--- config.mk ---
export PLATFORM = asap7
export DESIGN_NAME = dcache_req_arb
export DESIGN_NICKNAME = d
export VERILOG_FILES = /design/src/rtl/dcache_req_arb.sv
export SDC_FILE = /design/constraint.sdc
export NUM_CORES = 1
export LEC_CHECK = 0
export ABC_AREA = 1
export BUFFER_PORTS_ARGS = -buffer_cell BUFx2_ASAP7_75t_R
export CAP_MARGIN = 20
export CORE_AREA = 1 1 19 19.2
export CORNER = BC
export CTS_BUF_LIST = BUFx8_ASAP7_75t_R
export DETAILED_ROUTE_END_ITERATION = 8
export DIE_AREA = 0 0 20 20.2
export PLACE_DENSITY = 0.58
export SLEW_MARGIN = 20
export SYNTH_ARGS = -nofsm -noshare
export SYNTH_HDL_FRONTEND = slang
export SYNTH_SLANG_ARGS = --single-unit
--- constraint.sdc ---
# times in ps, capacitances in fF
create_clock -name clk -period 630 [get_ports clk]
set_input_delay 126 -clock clk [delete_from_list [all_inputs] [get_ports clk]]
set_output_delay 126 -clock clk [all_outputs]
set_load 0.5 [all_outputs]
--- src/rtl/dcache_req_arb.sv ---
// ============================================================================
// Module   : dcache_req_arb
// Purpose  : Load/store arbiter in front of the data-cache memory port, with
//            anti-starvation store drain, in-flight load tracking and flush.
// Option   : define DCACHE_REQ_ARB_PERF_EN to build the perf counters.
// Revision : 1.0 - initial release
// ============================================================================
`timescale 1ns/1ps
`default_nettype none

module dcache_req_arb #(
    parameter int XLEN       = 64,
    parameter int TAG_W      = 8,
    parameter int MAX_OUT    = 4,
    parameter int STARVE_MAX = 4,
    parameter int DRAIN_LEN  = 2
) (
    input  logic                clk,
    input  logic                rst,
    // load requests
    input  logic                ld_req_valid,
    output logic                ld_req_ready,
    input  logic [XLEN-1:0]     ld_req_addr,
    input  logic [TAG_W-1:0]    ld_req_tag,
    // store requests
    input  logic                st_req_valid,
    output logic                st_req_ready,
    input  logic [XLEN-1:0]     st_req_addr,
    input  logic [XLEN-1:0]     st_req_data,
    input  logic [XLEN/8-1:0]   st_req_mask,
    input  logic                st_urgent,
    // memory side
    output logic                mem_valid,
    input  logic                mem_ready,
    output logic                mem_we,
    output logic [XLEN-1:0]     mem_addr,
    output logic [XLEN-1:0]     mem_wdata,
    output logic [XLEN/8-1:0]   mem_wmask,
    input  logic                mem_rvalid,
    input  logic [XLEN-1:0]     mem_rdata,
    // load responses
    output logic                ld_rsp_valid,
    output logic [TAG_W-1:0]    ld_rsp_tag,
    output logic [XLEN-1:0]     ld_rsp_data,
    input  logic                flush,
    // performance counters
    output logic [31:0]         perf_ld_cnt,
    output logic [31:0]         perf_st_cnt,
    output logic [31:0]         perf_conflict_cnt
);

    localparam int c_ptr_w = $clog2(MAX_OUT);
    localparam int c_cnt_w = c_ptr_w + 1;
    localparam int c_stv_w = $clog2(STARVE_MAX + 1);
    localparam int c_drn_w = $clog2(DRAIN_LEN + 1);
    localparam int c_msk_w = XLEN / 8;

    localparam logic [0:0] c_ld_prio  = 1'b0;
    localparam logic [0:0] c_st_drain = 1'b1;

    localparam logic [c_cnt_w-1:0] c_max_out    = c_cnt_w'(MAX_OUT);
    localparam logic [c_cnt_w-1:0] c_cnt_one    = c_cnt_w'(1);
    localparam logic [c_stv_w-1:0] c_starve_max = c_stv_w'(STARVE_MAX);
    localparam logic [c_stv_w-1:0] c_stv_one    = c_stv_w'(1);
    localparam logic [c_drn_w-1:0] c_drain_len  = c_drn_w'(DRAIN_LEN);
    localparam logic [c_drn_w-1:0] c_drn_one    = c_drn_w'(1);
    localparam logic [c_ptr_w-1:0] c_ptr_one    = c_ptr_w'(1);

    logic [0:0]          state_q,  state_d;
    logic [c_stv_w-1:0]  starve_q, starve_d;
    logic [c_drn_w-1:0]  drain_q,  drain_d;
    logic [c_cnt_w-1:0]  infl_q,   infl_d;
    logic [c_ptr_w-1:0]  wr_ptr_q, wr_ptr_d;
    logic [c_ptr_w-1:0]  rd_ptr_q, rd_ptr_d;

    logic [MAX_OUT-1:0][TAG_W-1:0] w_tags;
    logic [MAX_OUT-1:0]            w_kills;

    logic w_fifo_empty;
    logic w_ld_elig;
    logic w_st_elig;
    logic w_drain_cond;
    logic w_st_prio;
    logic w_sel_st;
    logic w_sel_ld;
    logic w_ld_gnt;
    logic w_st_gnt;
    logic w_pop;
    logic w_pop_kill;

    // ------------------------------------------------------------------
    // Arbitration
    // ------------------------------------------------------------------
    assign w_fifo_empty = (infl_q == '0);
    assign w_ld_elig    = ld_req_valid && (infl_q != c_max_out) && !flush;
    assign w_st_elig    = st_req_valid;

    // Store priority is decided in the same cycle the condition appears, so the
    // first drain grant lands right after the STARVE_MAX-th load grant.
    assign w_drain_cond = (state_q == c_ld_prio) ? (starve_q == c_starve_max)
                                                 : (drain_q < c_drain_len);
    assign w_st_prio    = st_req_valid && (st_urgent || w_drain_cond);

    assign w_sel_st = w_st_elig && (w_st_prio || !w_ld_elig);
    assign w_sel_ld = w_ld_elig && !w_sel_st;
    assign w_ld_gnt = w_sel_ld && mem_ready;
    assign w_st_gnt = w_sel_st && mem_ready;

    assign w_pop      = mem_rvalid && !w_fifo_empty;
    assign w_pop_kill = w_kills[rd_ptr_q];

    // ------------------------------------------------------------------
    // Outputs (all held at zero while reset is asserted)
    // ------------------------------------------------------------------
    assign mem_valid    = !rst && (w_ld_elig || w_st_elig);
    assign mem_we       = !rst && w_sel_st;
    assign mem_addr     = rst      ? '0 :
                          w_sel_st ? st_req_addr :
                          w_sel_ld ? ld_req_addr : '0;
    assign mem_wdata    = (!rst && w_sel_st) ? st_req_data : '0;
    assign mem_wmask    = (!rst && w_sel_st) ? st_req_mask : {c_msk_w{1'b0}};
    assign ld_req_ready = !rst && w_ld_gnt;
    assign st_req_ready = !rst && w_st_gnt;
    assign ld_rsp_valid = !rst && w_pop && !w_pop_kill && !flush;
    assign ld_rsp_tag   = rst ? '0 : w_tags[rd_ptr_q];
    assign ld_rsp_data  = rst ? '0 : mem_rdata;

    // ------------------------------------------------------------------
    // FSM, starvation and drain counters
    // ------------------------------------------------------------------
    always_comb begin
        state_d  = state_q;
        drain_d  = drain_q;
        starve_d = starve_q;

        if (w_st_gnt) begin
            starve_d = '0;
        end else if (w_ld_gnt && st_req_valid && (starve_q != c_starve_max)) begin
            starve_d = starve_q + c_stv_one;
        end

        case (state_q)
            c_ld_prio: begin
                if (w_st_prio) begin
                    state_d = c_st_drain;
                    drain_d = w_st_gnt ? c_drn_one : '0;
                end
            end
            c_st_drain: begin
                if (!w_st_prio) begin
                    state_d = c_ld_prio;
                    drain_d = '0;
                end else if (w_st_gnt && (drain_q != c_drain_len)) begin
                    drain_d = drain_q + c_drn_one;
                end
            end
            default: begin
                state_d = c_ld_prio;
                drain_d = '0;
            end
        endcase
    end

    // ------------------------------------------------------------------
    // In-flight counter and FIFO pointers
    // ------------------------------------------------------------------
    always_comb begin
        infl_d = infl_q;
        case ({w_ld_gnt, w_pop})
            2'b10:   infl_d = infl_q + c_cnt_one;
            2'b01:   infl_d = infl_q - c_cnt_one;
            default: infl_d = infl_q;
        endcase
        wr_ptr_d = w_ld_gnt ? (wr_ptr_q + c_ptr_one) : wr_ptr_q;
        rd_ptr_d = w_pop    ? (rd_ptr_q + c_ptr_one) : rd_ptr_q;
    end

    always_ff @(posedge clk or posedge rst) begin
        if (rst) begin
            state_q  <= c_ld_prio;
            starve_q <= '0;
            drain_q  <= '0;
            infl_q   <= '0;
            wr_ptr_q <= '0;
            rd_ptr_q <= '0;
        end else begin
            state_q  <= state_d;
            starve_q <= starve_d;
            drain_q  <= drain_d;
            infl_q   <= infl_d;
            wr_ptr_q <= wr_ptr_d;
            rd_ptr_q <= rd_ptr_d;
        end
    end

    // ------------------------------------------------------------------
    // Tag FIFO entries; an entry is occupied when its distance from the
    // read pointer is below the in-flight count.
    // ------------------------------------------------------------------
    for (genvar gi = 0; gi < MAX_OUT; gi++) begin : g_entry
        logic [TAG_W-1:0]   tag_q, tag_d;
        logic               kill_q, kill_d;
        logic [c_ptr_w-1:0] w_rel;
        logic               w_occ;
        logic               w_push;

        assign w_rel  = c_ptr_w'(gi) - rd_ptr_q;
        assign w_occ  = ({1'b0, w_rel} < infl_q);
        assign w_push = w_ld_gnt && (wr_ptr_q == c_ptr_w'(gi));

        always_comb begin
            tag_d  = tag_q;
            kill_d = kill_q | (flush && w_occ);
            if (w_push) begin
                tag_d  = ld_req_tag;
                kill_d = 1'b0;
            end
        end

        always_ff @(posedge clk or posedge rst) begin
            if (rst) begin
                tag_q  <= '0;
                kill_q <= 1'b0;
            end else begin
                tag_q  <= tag_d;
                kill_q <= kill_d;
            end
        end

        assign w_tags[gi]  = tag_q;
        assign w_kills[gi] = kill_q;
    end

    // ------------------------------------------------------------------
    // Performance counters
    // ------------------------------------------------------------------
`ifdef DCACHE_REQ_ARB_PERF_EN
    logic [31:0] perf_ld_q, perf_ld_d;
    logic [31:0] perf_st_q, perf_st_d;
    logic [31:0] perf_cf_q, perf_cf_d;

    always_comb begin
        perf_ld_d = perf_ld_q + {31'd0, w_ld_gnt};
        perf_st_d = perf_st_q + {31'd0, w_st_gnt};
        perf_cf_d = perf_cf_q + {31'd0, (ld_req_valid && st_req_valid)};
    end

    always_ff @(posedge clk or posedge rst) begin
        if (rst) begin
            perf_ld_q <= '0;
            perf_st_q <= '0;
            perf_cf_q <= '0;
        end else begin
            perf_ld_q <= perf_ld_d;
            perf_st_q <= perf_st_d;
            perf_cf_q <= perf_cf_d;
        end
    end

    assign perf_ld_cnt       = perf_ld_q;
    assign perf_st_cnt       = perf_st_q;
    assign perf_conflict_cnt = perf_cf_q;
`else
    assign perf_ld_cnt       = '0;
    assign perf_st_cnt       = '0;
    assign perf_conflict_cnt = '0;
`endif

`ifndef SYNTHESIS
    // A response with nothing outstanding is a protocol error upstream.
    a_no_orphan_rsp: assert property (@(posedge clk) disable iff (rst)
        mem_rvalid |-> !w_fifo_empty);
`endif

endmodule

`default_nettype wire

After elaboration in Yosys (flattened, before gate mapping)
Cells that the tools add are included.
W data, S select, Z words.
{ "word_totals": {"reg_bits": 49, "inputBits": 280, "output_inout_bits": 309, "elab_cells": 111} }
{ "classes": {"add_sub_neg": 10, "order_cmp": 6, "eq_ne": 11, "muxes": 25, "bitwise_logic": 5, "reduce_logical": 40} }
{ "ops": {"columns": ["cell", "count"], "rows": [
  ["$mux W64", 5],
  ["$logic_and A1 B1 Y1", 26],
  ["$mux W8", 3],
  ["$bmux W8 S2", 1],
  ["$lt A2 B3 Y1", 4],
  ["$mux W1", 8],
  ["$add A2 B1 Y2 const B", 3],
  ["$add A3 B1 Y3 const B", 2],
  ["$eq A2 B2 Y1 const B", 3],
  ["$logic_not A1 Y1", 6],
  ["$mux W2", 3],
  ["$mux W3", 2],
  ["$ne A3 B3 Y1 const B", 2],
  ["$pmux W3 S2", 1],
  ["$eq A2 B1 Y1 const B", 2],
  ["$ne A2 B2 Y1 const B", 2],
  ["$or A1 B1 Y1", 4],
  ["$pmux W2 S2", 1],
  ["$reduce_bool A2 Y1", 2],
  ["$sub A1 B2 Y2 const A", 2],
  ["$sub A2 B2 Y2 const A", 2],
  ["$eq A3 B3 Y1 const B", 1],
  ["$logic_not A3 Y1", 1],
  ["$logic_or A1 B1 Y1", 3],
  ["other kinds (8)", 8]
]} }

Logic depth before layout (Yosys ltp)
Gate-level depths: netlist of the first run.
{ "logic_depth": {"ltp_word": 13, "mapped_depth": 11} }

Worst setup path after synthesis of the first run
Ideal clock, no wire load.
{ "synth_timing": {"path_kind": "input to output", "start": "input rst", "end": "output ld_rsp_data[10]", "arrival_ps": 305.2, "path_slack_ps": 198.8, "path_stages": 5, "path_cell_list": "BUFx2 > INVx1 > BUFx2 > BUFx2 > AND2x2"} }
{ "synth_via": {"elab_chain_len": 1} }
{ "synth_rtl": {"columns": ["item", "line_no", "source"], "rows": [
  ["from (decl)", "19", "input logic rst,"],
  ["$mux W64", "126", "assign ld_rsp_data = rst ? '0 : mem_rdata;"],
  ["to (decl)", "44", "output logic [XLEN-1:0] ld_rsp_data,"]
]} }
No other way between the ends.

Worst setup path in the final report of the first run
{ "layout_timing": {"start": "input rst", "end": "output ld_rsp_data[12]"} }
The elaborated chain is that of the path after synthesis.

==> flow_metrics.tcl, run 1 <==
set metrics [dict create \
    status "finished, final reports clean" \
    leakagePower_nw 64.5 \
    die_h_um 20.2 \
    finalSetupTns_ps 0 \
    cp_top_family "buffers and inverters" \
    multiInputGateArea_um2 44.3 \
    slew-limit-headroom 0.234 \
    finalWirelength_um 3550 \
    ir_drop_v 0.00189 \
    fillers 1695 \
    cts_hold_buffers 0 \
    nets 1482 \
    place.gp.congestion 0.643 \
    yosysSeqAreaShare 0.244 \
    skew_ps 2.04 \
    coreArea_um2 324 \
    grt-ovfl-total 0 \
    postPlaceCellArea_um2 111 \
    whs_ps 37.6 \
    ios 589 \
    syn_inst 707 \
    clock.fmax_ghz 1.93 \
    p_total_uw 722 \
    grt_pass1_wl_um 4960 \
    ys.flop_type "DFFASRHQNx1" \
    worstSetupPathType "primary input to output pin" \
    ys_types 28 \
    cts_setup_buffers 0 \
    ys_seq_elements 49 \
    portBuffers 492 \
    synth_warnings 1 \
    drt_iter0_drc 222 \
    start_util 0.234 \
    vias 8459 \
    crit_chain "BUFx2, INVx3, BUFx6f, AND2x2, BUFx2" \
    hp-class "flip-flop to flip-flop" \
    final_common_cell "BUFx2" \
    synthArstFlopShare 1.00 \
    viasPerCell 6.33 \
    grt_pass1_vias 7735 \
    rsz0062_at_grt "no" \
    fin_area_um2 112 \
    dieArea_um2 404 \
    start_kind "primary input" \
    slew_violations 0 \
    rows 67 \
    avgRoutedWirePerCell_um 2.65 \
    clock_latency_ps 38 \
    mostFrequentLayoutCells "BUFx2 (492), AND3x1 (140), AO21x1 (111)" \
    worst_setup_path_end_kind "output pin" \
    critPathMaxFanout 72 \
    firstDrtPassIters 3 \
    cts_root_buffer "BUFx8" \
    worst_slew_pin_slew_ps 245 \
    crit_slowest_cell "AND2x2" \
    grtUsageTotal 0.100 \
    clockBufferDepth 2 \
    fin_util 0.346 \
    slowest_delay_ps 50 \
    path_buf_inv 4 \
    fin_crit_ps 518 \
    clk_pin_slew_worst_paths_ps 14 \
    cts_sinks 49 \
    cap_violations 0 \
    cpMostUsedCell "BUFx2" \
    seq_area_um2 18.6 \
    finalSetupViolations 0 \
    cts_buffers 5 \
    post_route_cells_drive_above_1_share 0.500 \
    syn_area_um2 76.0 \
    cts_tree "done" \
    drc 0 \
    dp_hpwl_um 3020 \
    fin_crit_sh 0.822 \
    grt_start_max_net_pins 77 \
    avgSynthCellArea_um2 0.108 \
    finalHoldViolations 0 \
    htreeDepth 2 \
    ant_nets 0 \
    required_ps 504 \
    p_per_area_nw_per_um2 6430 \
    cts-resized-gates 0 \
    antenna_cells 0 \
    syn_to_final_growth_pct 47.8 \
    die_x_um 20 \
    worstPathArrival_ps 392 \
]
==> metal layers <==
metal / vias up / global-route usage / routed length, µm
M4: 382 / 0.0683 / 559
M3: 852 / 0.160 / 1360
M1: 3111 / - / -
M7: - / 0 / 0
M6: 6 / 0 / 0
M2: 4102 / 0.201 / 1160
M5: 6 / 0.0735 / 472
==> report_power, final <==
part	internal (mW)	total, mW	switching, mW
Clock	0.0444	0.0845	0.0402
Combinational	0.210	0.389	0.179
Sequential	0.191	0.249	0.0573
Total	0.446	0.722	0.276
==> stage by stage <==
| stage | setup WS (ps) | std cells |
|---|---|---|
| 4_1_cts | 162 | 1337 |
| 6_report | 112 | 1337 |
| 3_3_place_gp | 163 | 1329 |
| 5_1_grt | 121 | 1337 |
| 3_5_place_dp | 162 | 1329 |
| 2_1_floorplan | 199 | 850 |
==> cells in the mapped netlist (2+ instances only) <==
cell	count	area share
BUFx2	149	0.14
AND3x1	140	0.16
AO21x1	111	0.13
AND2x2	66	0.076
NAND2x1	53	0.061
DFFASRHQNx1	49	0.24
INVx1	31	0.018
OAI21x1	24	0.037
AOI21x1	16	0.025
NOR2x1	16	0.018
OA21x2	10	0.013
NAND2x2	6	0.012
XOR2x2	6	0.013
NAND3x1	5	0.011
NOR2x2	5	0.0096
OR4x1	3	0.0040
AND4x1	2	0.0027
AO221x1	2	0.0038
AO32x1	2	0.0031
BUFx12f	2	0.0069
INVx2	2	0.0015
==> registers in the layout, summed over array words and instances, names as in the netlist <==
register,flops
drain_q,2
g_entry.kill_q,4
g_entry.tag_q,32
infl_q,3
rd_ptr_q,2
starve_q,3
state_q,1
wr_ptr_q,2
==> worst register-to-register path: cells and delay by family, from the launching register on <==
kind                   cells  stage delay (ps)
buffers and inverters      1               94
AND/OR/NAND/NOR            2               37
AO/OA/AOI/OAI              3               54
flip-flops                 1               87
==> layout make-up <==
class	count	share of cell area
Clock buffer	6	0.00934
Clock inverter	2	0.00104
Inverter	33	0.0134
Multi-Input combinational cell	470	0.395
Sequential cell	49	0.165
Tap cell	134	0.0348
Tie cell	145	0.0565
Timing Repair Buffer	498	0.325
==> worst paths after layout <==
path,slack [ps],to,cells after the start,startpoint
max,112,ld_rsp_data[12],5,rst
min,38,g_entry[1].tag_q[6],1,g_entry[1].tag_q[6]
max reg2reg,356,g_entry[2].kill_q,6,rd_ptr_q[0]
min reg2reg,38,g_entry[1].tag_q[6],1,g_entry[1].tag_q[6]
max in group asynchronous,304,g_entry[2].tag_q[5],4,rst
min in group asynchronous,128,infl_q[2],2,rst
==> logic make-up (layout without fill, tap and decap cells) <==
group | count (synthesis) | after routing | share of synthesized area
AND/OR/NAND/NOR | 298 | 298 | 0.359
other | 2 | 145 | 0.00115
buffers and inverters | 186 | 539 | 0.172
flip-flops | 49 | 49 | 0.244
AO/OA/AOI/OAI | 166 | 166 | 0.211
XOR/XNOR | 6 | 6 | 0.0127
Power figures use the tool's default switching activity.
==> inputs of run 2 (changes only) <==
--- a/config.mk
+++ b/config.mk
@@ -5,15 +5,15 @@
 export SDC_FILE = /design/constraint.sdc
 export NUM_CORES = 1
 export LEC_CHECK = 0
-export ABC_AREA = 1
+export ABC_AREA = 0
 export BUFFER_PORTS_ARGS = -buffer_cell BUFx2_ASAP7_75t_R
 export CAP_MARGIN = 20
-export CORE_AREA = 1 1 19 19.2
+export CORE_AREA = 1 1 19.4 19.6
 export CORNER = BC
 export CTS_BUF_LIST = BUFx8_ASAP7_75t_R
 export DETAILED_ROUTE_END_ITERATION = 8
-export DIE_AREA = 0 0 20 20.2
-export PLACE_DENSITY = 0.58
+export DIE_AREA = 0 0 20.4 20.6
+export PLACE_DENSITY = 0.54
 export SLEW_MARGIN = 20
 export SYNTH_ARGS = -nofsm -noshare
 export SYNTH_HDL_FRONTEND = slang
==> constraint.sdc (replaced) <==
# times in ps, capacitances in fF
create_clock -name clk -period 526 [get_ports clk]
set_input_delay 105.2 -clock clk [delete_from_list [all_inputs] [get_ports clk]]
set_output_delay 105.2 -clock clk [all_outputs]
set_load 0.5 [all_outputs]
==> run 2 against run 1 <==
  * Cell area shrank 4.7%
  * Non-clock buffer count increased by 2
  * Hold slack better by 2.8 ps
==> flow_metrics.tcl, run 2 <==
set metrics [dict create \
    grt_pass1_vias 7417 \
    ant_nets 0 \
    place.gp.congestion 0.644 \
    cts_sinks 49 \
    p_per_area_nw_per_um2 7680 \
    fin_ws_ps 78.8 \
    viasPerCell 6.48 \
    cts_buffers 5 \
    ir_drop_v 0.00268 \
    avgSynthCellArea_um2 0.112 \
    coreArea_um2 337 \
    synth_warnings 1 \
    clock_latency_ps 37 \
    reg_top3 "g_entry.tag_q x32, g_entry.kill_q x4" \
    syn_to_final_growth_pct 52.1 \
    dieArea_um2 420 \
    drt_iter0_drc 193 \
    drc 0 \
    slew_violations 0 \
    fillers 1749 \
    top_register "g_entry.tag_q" \
    status "finished, final reports clean" \
    clockBufferDepth 2 \
    avgRoutedWirePerCell_um 2.94 \
    cp_top_family "buffers and inverters" \
    slew-limit-headroom 0.486 \
    syn_inst 627 \
    hp-class "flip-flop to flip-flop" \
    mostFrequentLayoutCells "BUFx2 (492), AND2x2 (144), TIELOx1 (96)" \
    cts-resized-gates 0 \
    clkPwrFrac 0.114 \
    worstSetupPathType "primary input to output pin" \
    crit_chain "BUFx2, INVx1, OA211x2, INVx1, OR3x1, AND3x2, BUFx6f, AO32x1, BUFx2" \
    post_route_cells_drive_above_1_share 0.661 \
    place_ws_ps 90.4 \
    finalSetupViolations 0 \
    synthArstFlopShare 1.00 \
    finalSetupTns_ps 0 \
    rsz0062_at_grt "no" \
    firstDrtPassIters 4 \
    antenna_cells 0 \
    grt-ovfl-total 0 \
    dp_hpwl_um 3190 \
    p_switching_uw 279 \
    yosysSeqAreaShare 0.264 \
    worst_slew_pin_slew_ps 165 \
    final_cells 1262 \
    die_x_um 20.4 \
    fin_util 0.318 \
    crit_slowest_cell "OA211x2" \
    seqPwrFrac 0.348 \
    worstPathArrival_ps 342 \
    ys_types 27 \
    worst_setup_path_end_kind "output pin" \
    portBuffers 492 \
    skew_ps 2.12 \
    start_util 0.209 \
    finalWirelength_um 3710 \
    post-place-cells 1253 \
    cts_setup_buffers 0 \
    leakagePower_nw 62.0 \
    fin_crit_sh 0.850 \
    largest_register_ff_count 32 \
    intPower_uw 543 \
    die_h_um 20.6 \
    final_common_cell "BUFx2" \
    nets 1405 \
    cap_violations 0 \
    grt_start_max_net_pins 130 \
    netlist_top_cells_count "AND2x2 (144), BUFx2 (140), AO32x1 (67)" \
    path_buf_inv 5 \
    finalHoldViolations 0 \
    htreeDepth 2 \
    whs_ps 40.4 \
    cts_root_buffer "BUFx8" \
    fin_crit_ps 447 \
    slowest_delay_ps 41 \
    clock.fmax_ghz 2.24 \
    yosysMostFrequentCell "AND2x2" \
    start_kind "primary input" \
    grt_pass1_wl_um 4980 \
    syn_area_um2 70.4 \
    yosysTopAreaCell "DFFASRHQNx1" \
    ys.flop_type "DFFASRHQNx1" \
    power_frac_comb 0.538 \
    cts_tree "done" \
    vias 8178 \
    ys_seq_elements 49 \
    synth_top_area_frac 0.264 \
    rows 68 \
    cts_hold_buffers 0 \
    grtUsageTotal 0.0993 \
    clk_pin_slew_worst_paths_ps 13 \
    switching_share 0.339 \
    synthTopCellsByArea "DFFASRHQNx1 (26%), AND2x2 (18%), BUFx2 (15%)" \
    ios 589 \
    required_ps 421 \
    critPathMaxFanout 52 \
]
-- run 2: cell types whose count changed after synthesis, sizes merged, moves of 6 or more --
cell / change
AND2: +78
NAND2: -6
OA211: +22
XNOR2: +7
AND3: -135
OR2: +10
OA21: +36
AO21: -104
AO32: +65
OAI21: -21
NOR2: -19
AOI21: -11
-- run 2: area by class of cell --
type                       count  area [µm²]  area share
tie                          145        6.34      0.0593
multi-input combinational    389        38.5       0.359
tap                          136        3.97      0.0371
clock inverter                 3       0.204     0.00191
inverter                      35        1.62      0.0151
clock buffer                   5       0.875     0.00817
sequential                    49        18.6       0.174
timing repair buffer         500        37.0       0.345
-- run 2: per-stage QoR --
stage / power, mW / cell area, µm²
2_1_floorplan: 0.632 / 76.6
3_3_place_gp: 0.730 / 106
3_5_place_dp: 0.730 / 106
4_1_cts: 0.826 / 107
5_1_grt: 0.857 / 107
6_report: 0.822 / 107
-- run 2: worst reg2reg max path: cells and delay by family (launching register included) --
kind | cells | stage delay, ps
compound gates | 3 | 74
buf+inv | 1 | 23
flops | 1 | 51
simple gates | 3 | 123
-- run 2: worst paths after layout --
kind,startpoint,end,slack (ps),cells after the start
max,flush,mem_addr[39],79,9
min,g_entry[0].kill_q,g_entry[0].kill_q,40,1
max reg2reg,starve_q[0],g_entry[3].tag_q[7],242,7
min reg2reg,g_entry[0].kill_q,g_entry[0].kill_q,40,1
max in group asynchronous,rst,g_entry[3].tag_q[7],375,4
min in group asynchronous,rst,rd_ptr_q[0],92,3
-- run 2: power by group through the flow --
stage | Sequential (mW) | Clock, mW | Combinational, mW
CTS | 0.287 | 0.0966 | 0.442
global placement | 0.290 | 0 | 0.441
global route | 0.291 | 0.101 | 0.465
detailed placement | 0.290 | 0 | 0.440
floorplan | 0.270 | 0 | 0.363
finish | 0.286 | 0.0941 | 0.442
-- run 2: kinds of logic (layout without fill, tap and decap cells) --
kind of cell | after synthesis | count (layout) | share of synthesized area
buffers and inverters | 187 | 543 | 0.188
adders and majority gates | 2 | 2 | 0.00373
AOI/OAI and AO/OA | 152 | 152 | 0.240
xor gates and xnor gates | 8 | 8 | 0.0182
other | 2 | 145 | 0.00124
and+or+nand+nor | 227 | 227 | 0.284
DFF | 49 | 49 | 0.264
-- run 2: layer usage --
metal  routed length, µm  global-route usage  part of all wire
M7                     0                   0                 0
M3                  1200               0.134              0.32
M2                  1200               0.200              0.32
M6                     0                   0                 0
M4                   684              0.0748              0.18
M5                   628              0.0986              0.17
==> inputs of run 3 (changes only) <==
--- a/config.mk
+++ b/config.mk
@@ -8,12 +8,14 @@
 export ABC_AREA = 0
 export BUFFER_PORTS_ARGS = -buffer_cell BUFx2_ASAP7_75t_R
 export CAP_MARGIN = 20
-export CORE_AREA = 1 1 19.4 19.6
+export CELL_PAD_IN_SITES_DETAIL_PLACEMENT = 1
+export CELL_PAD_IN_SITES_GLOBAL_PLACEMENT = 1
+export CORE_AREA = 1 1 19 19.2
 export CORNER = BC
 export CTS_BUF_LIST = BUFx8_ASAP7_75t_R
 export DETAILED_ROUTE_END_ITERATION = 8
-export DIE_AREA = 0 0 20.4 20.6
-export PLACE_DENSITY = 0.54
+export DIE_AREA = 0 0 20 20.2
+export PLACE_DENSITY = 0.77
 export SLEW_MARGIN = 20
 export SYNTH_ARGS = -nofsm -noshare
 export SYNTH_HDL_FRONTEND = slang
==> run 3 against run 2 <==
  * Total power increased by 1.2%
  * Clock power increased by 5.4%
  * Maximum frequency decreased by 0.27%
  * Sequential share of layout area increased by 0.069 points
  * First-iteration DRC count increased by 31%
  * Critical endpoint is now mem_addr[37]
==> flow_metrics.tcl, run 3 (synthesis gave the netlist of run 2 again) <==
set metrics [dict create \
    status "finished, final reports clean" \
    ant_nets 0 \
    p_switching_uw 287 \
    slew_violations 0 \
    wl_m3_um 1290 \
    grt_pass1_wl_um 5280 \
    fin_ws_ps 77.5 \
    post_route_cells_drive_above_1_share 0.660 \
    clock.fmax_ghz 2.23 \
    firstDrtPassIters 4 \
    nets 1403 \
    place.gp.congestion 0.666 \
    worst_setup_path_end_kind "output pin" \
    antenna_cells 0 \
    grt_start_max_net_pins 89 \
    drt_iter0_drc 253 \
    path_buf_inv 5 \
    clkPwrFrac 0.119 \
    reg2reg_from "starve_q[0]" \
    r2r_cells 7 \
    avgRoutedWirePerCell_um 3.11 \
    fin_area_um2 107 \
    reg_top3 "g_entry.tag_q x32, g_entry.kill_q x4" \
    top_register "g_entry.tag_q" \
    die_x_um 20 \
    timing.reg2reg.setup_slack_ps 235 \
    cts_hold_buffers 0 \
    rows 67 \
    crit_chain "BUFx2, INVx1, OA211x2, INVx1, OR3x1, AND3x2, BUFx6f, AO32x1, BUFx2" \
    place_ws_ps 108 \
    worst_slew_pin_slew_ps 176 \
    postPlaceCellArea_um2 105 \
    clock_latency_ps 39 \
    worstPathArrival_ps 343 \
    grt-ovfl-total 0 \
    clockBufferDepth 2 \
    fin_crit_ps 448 \
    slew-limit-headroom 0.449 \
    finalSetupTns_ps 0 \
    mostFrequentLayoutCells "BUFx2 (492), AND2x2 (144), TIELOx1 (96)" \
    hp-start "g_entry[0].kill_q" \
    hold_end "g_entry[0].kill_q" \
    crit_slowest_cell "AO32x1" \
    leakagePower_nw 61.7 \
    start_util 0.217 \
    start_kind "primary input" \
    portBuffers 492 \
    fin_util 0.329 \
    dieArea_um2 404 \
    grtUsageTotal 0.111 \
    intPower_uw 545 \
    finalSetupViolations 0 \
    ir_drop_v 0.00237 \
    cts_sinks 49 \
    hp-class "flip-flop to flip-flop" \
    drt-m2-wl_um 1210 \
    cp_top_family "compound AO/OA/AOI/OAI gates" \
    p_per_area_nw_per_um2 7810 \
    switching_share 0.345 \
    finalWirelength_um 3910 \
    dp_hpwl_um 3400 \
    rsz0062_at_grt "no" \
    grt_pass1_vias 7778 \
    cts_tree "done" \
    m4_length_um 778 \
    cts_root_buffer "BUFx8" \
    power_frac_comb 0.521 \
    skew_ps 3.10 \
    cts_setup_buffers 0 \
    vias 8273 \
    multiInputGateArea_um2 38.5 \
    ios 589 \
    largest_register_ff_count 32 \
    required_ps 421 \
    syn_to_final_growth_pct 51.5 \
    whs_path_depth 1 \
    clk_pin_slew_worst_paths_ps 13 \
    slowest_delay_ps 48 \
    fillers 2212 \
    post-place-cells 1250 \
    die_h_um 20.2 \
    cap_violations 0 \
    cts_buffers 5 \
    p_total_uw 833 \
    drc 0 \
    seq_area_um2 18.6 \
    worstSetupPathType "primary input to output pin" \
    viasPerCell 6.58 \
    cts-resized-gates 0 \
    whs_ps 40.3 \
    seqPwrFrac 0.360 \
    htreeDepth 2 \
    fin_crit_sh 0.853 \
    finalHoldViolations 0 \
    critPathMaxFanout 88 \
    r2r_end "g_entry[1].tag_q[7]" \
    final_common_cell "BUFx2" \
    coreArea_um2 324 \
    final_cells 1258 \
]
-- run 3: cell types whose count changed in the layout (fill, tap and decap cells not counted), sizes merged --
cell | previous run | this run
BUF | 505 | 503
-- run 3: worst max-delay path by stage --
stage	cells after the start	from	slack, ps	end
finish	9	flush	78	mem_addr[37]
global route	9	flush	86	mem_addr[34]
CTS	9	flush	107	mem_addr[60]
detailed placement	9	flush	108	mem_addr[60]
global placement	9	flush	112	mem_addr[60]
floorplan	9	flush	160	mem_wdata[31]
-- run 3: area by class of cell --
| cell class | count | share of cell area |
|---|---|---|
| clock buffer | 5 | 0.00821 |
| clock inverter | 3 | 0.00232 |
| inverter | 35 | 0.0152 |
| multi-input combinational | 389 | 0.361 |
| sequential | 49 | 0.174 |
| tap | 134 | 0.0367 |
| tie | 145 | 0.0595 |
| timing repair buffer | 498 | 0.343 |
-- run 3: routing by layer --
metal  up-vias  part of all wire  GRT usage
M1        2880                 -          -
M3         971              0.33      0.152
M5           8              0.15     0.0943
M2        4004              0.31      0.212
M7           -                 0          0
M4         404              0.20      0.102
M6           6            0.0069    0.00741
-- run 3: power groups by stage --
stage	clock [mW]	sequential, mW	combinational (mW)
5_1_grt	0.104	0.305	0.455
3_3_place_gp	0	0.302	0.429
6_report	0.0992	0.299	0.434
2_1_floorplan	0	0.270	0.363
4_1_cts	0.101	0.300	0.434
3_5_place_dp	0	0.303	0.432
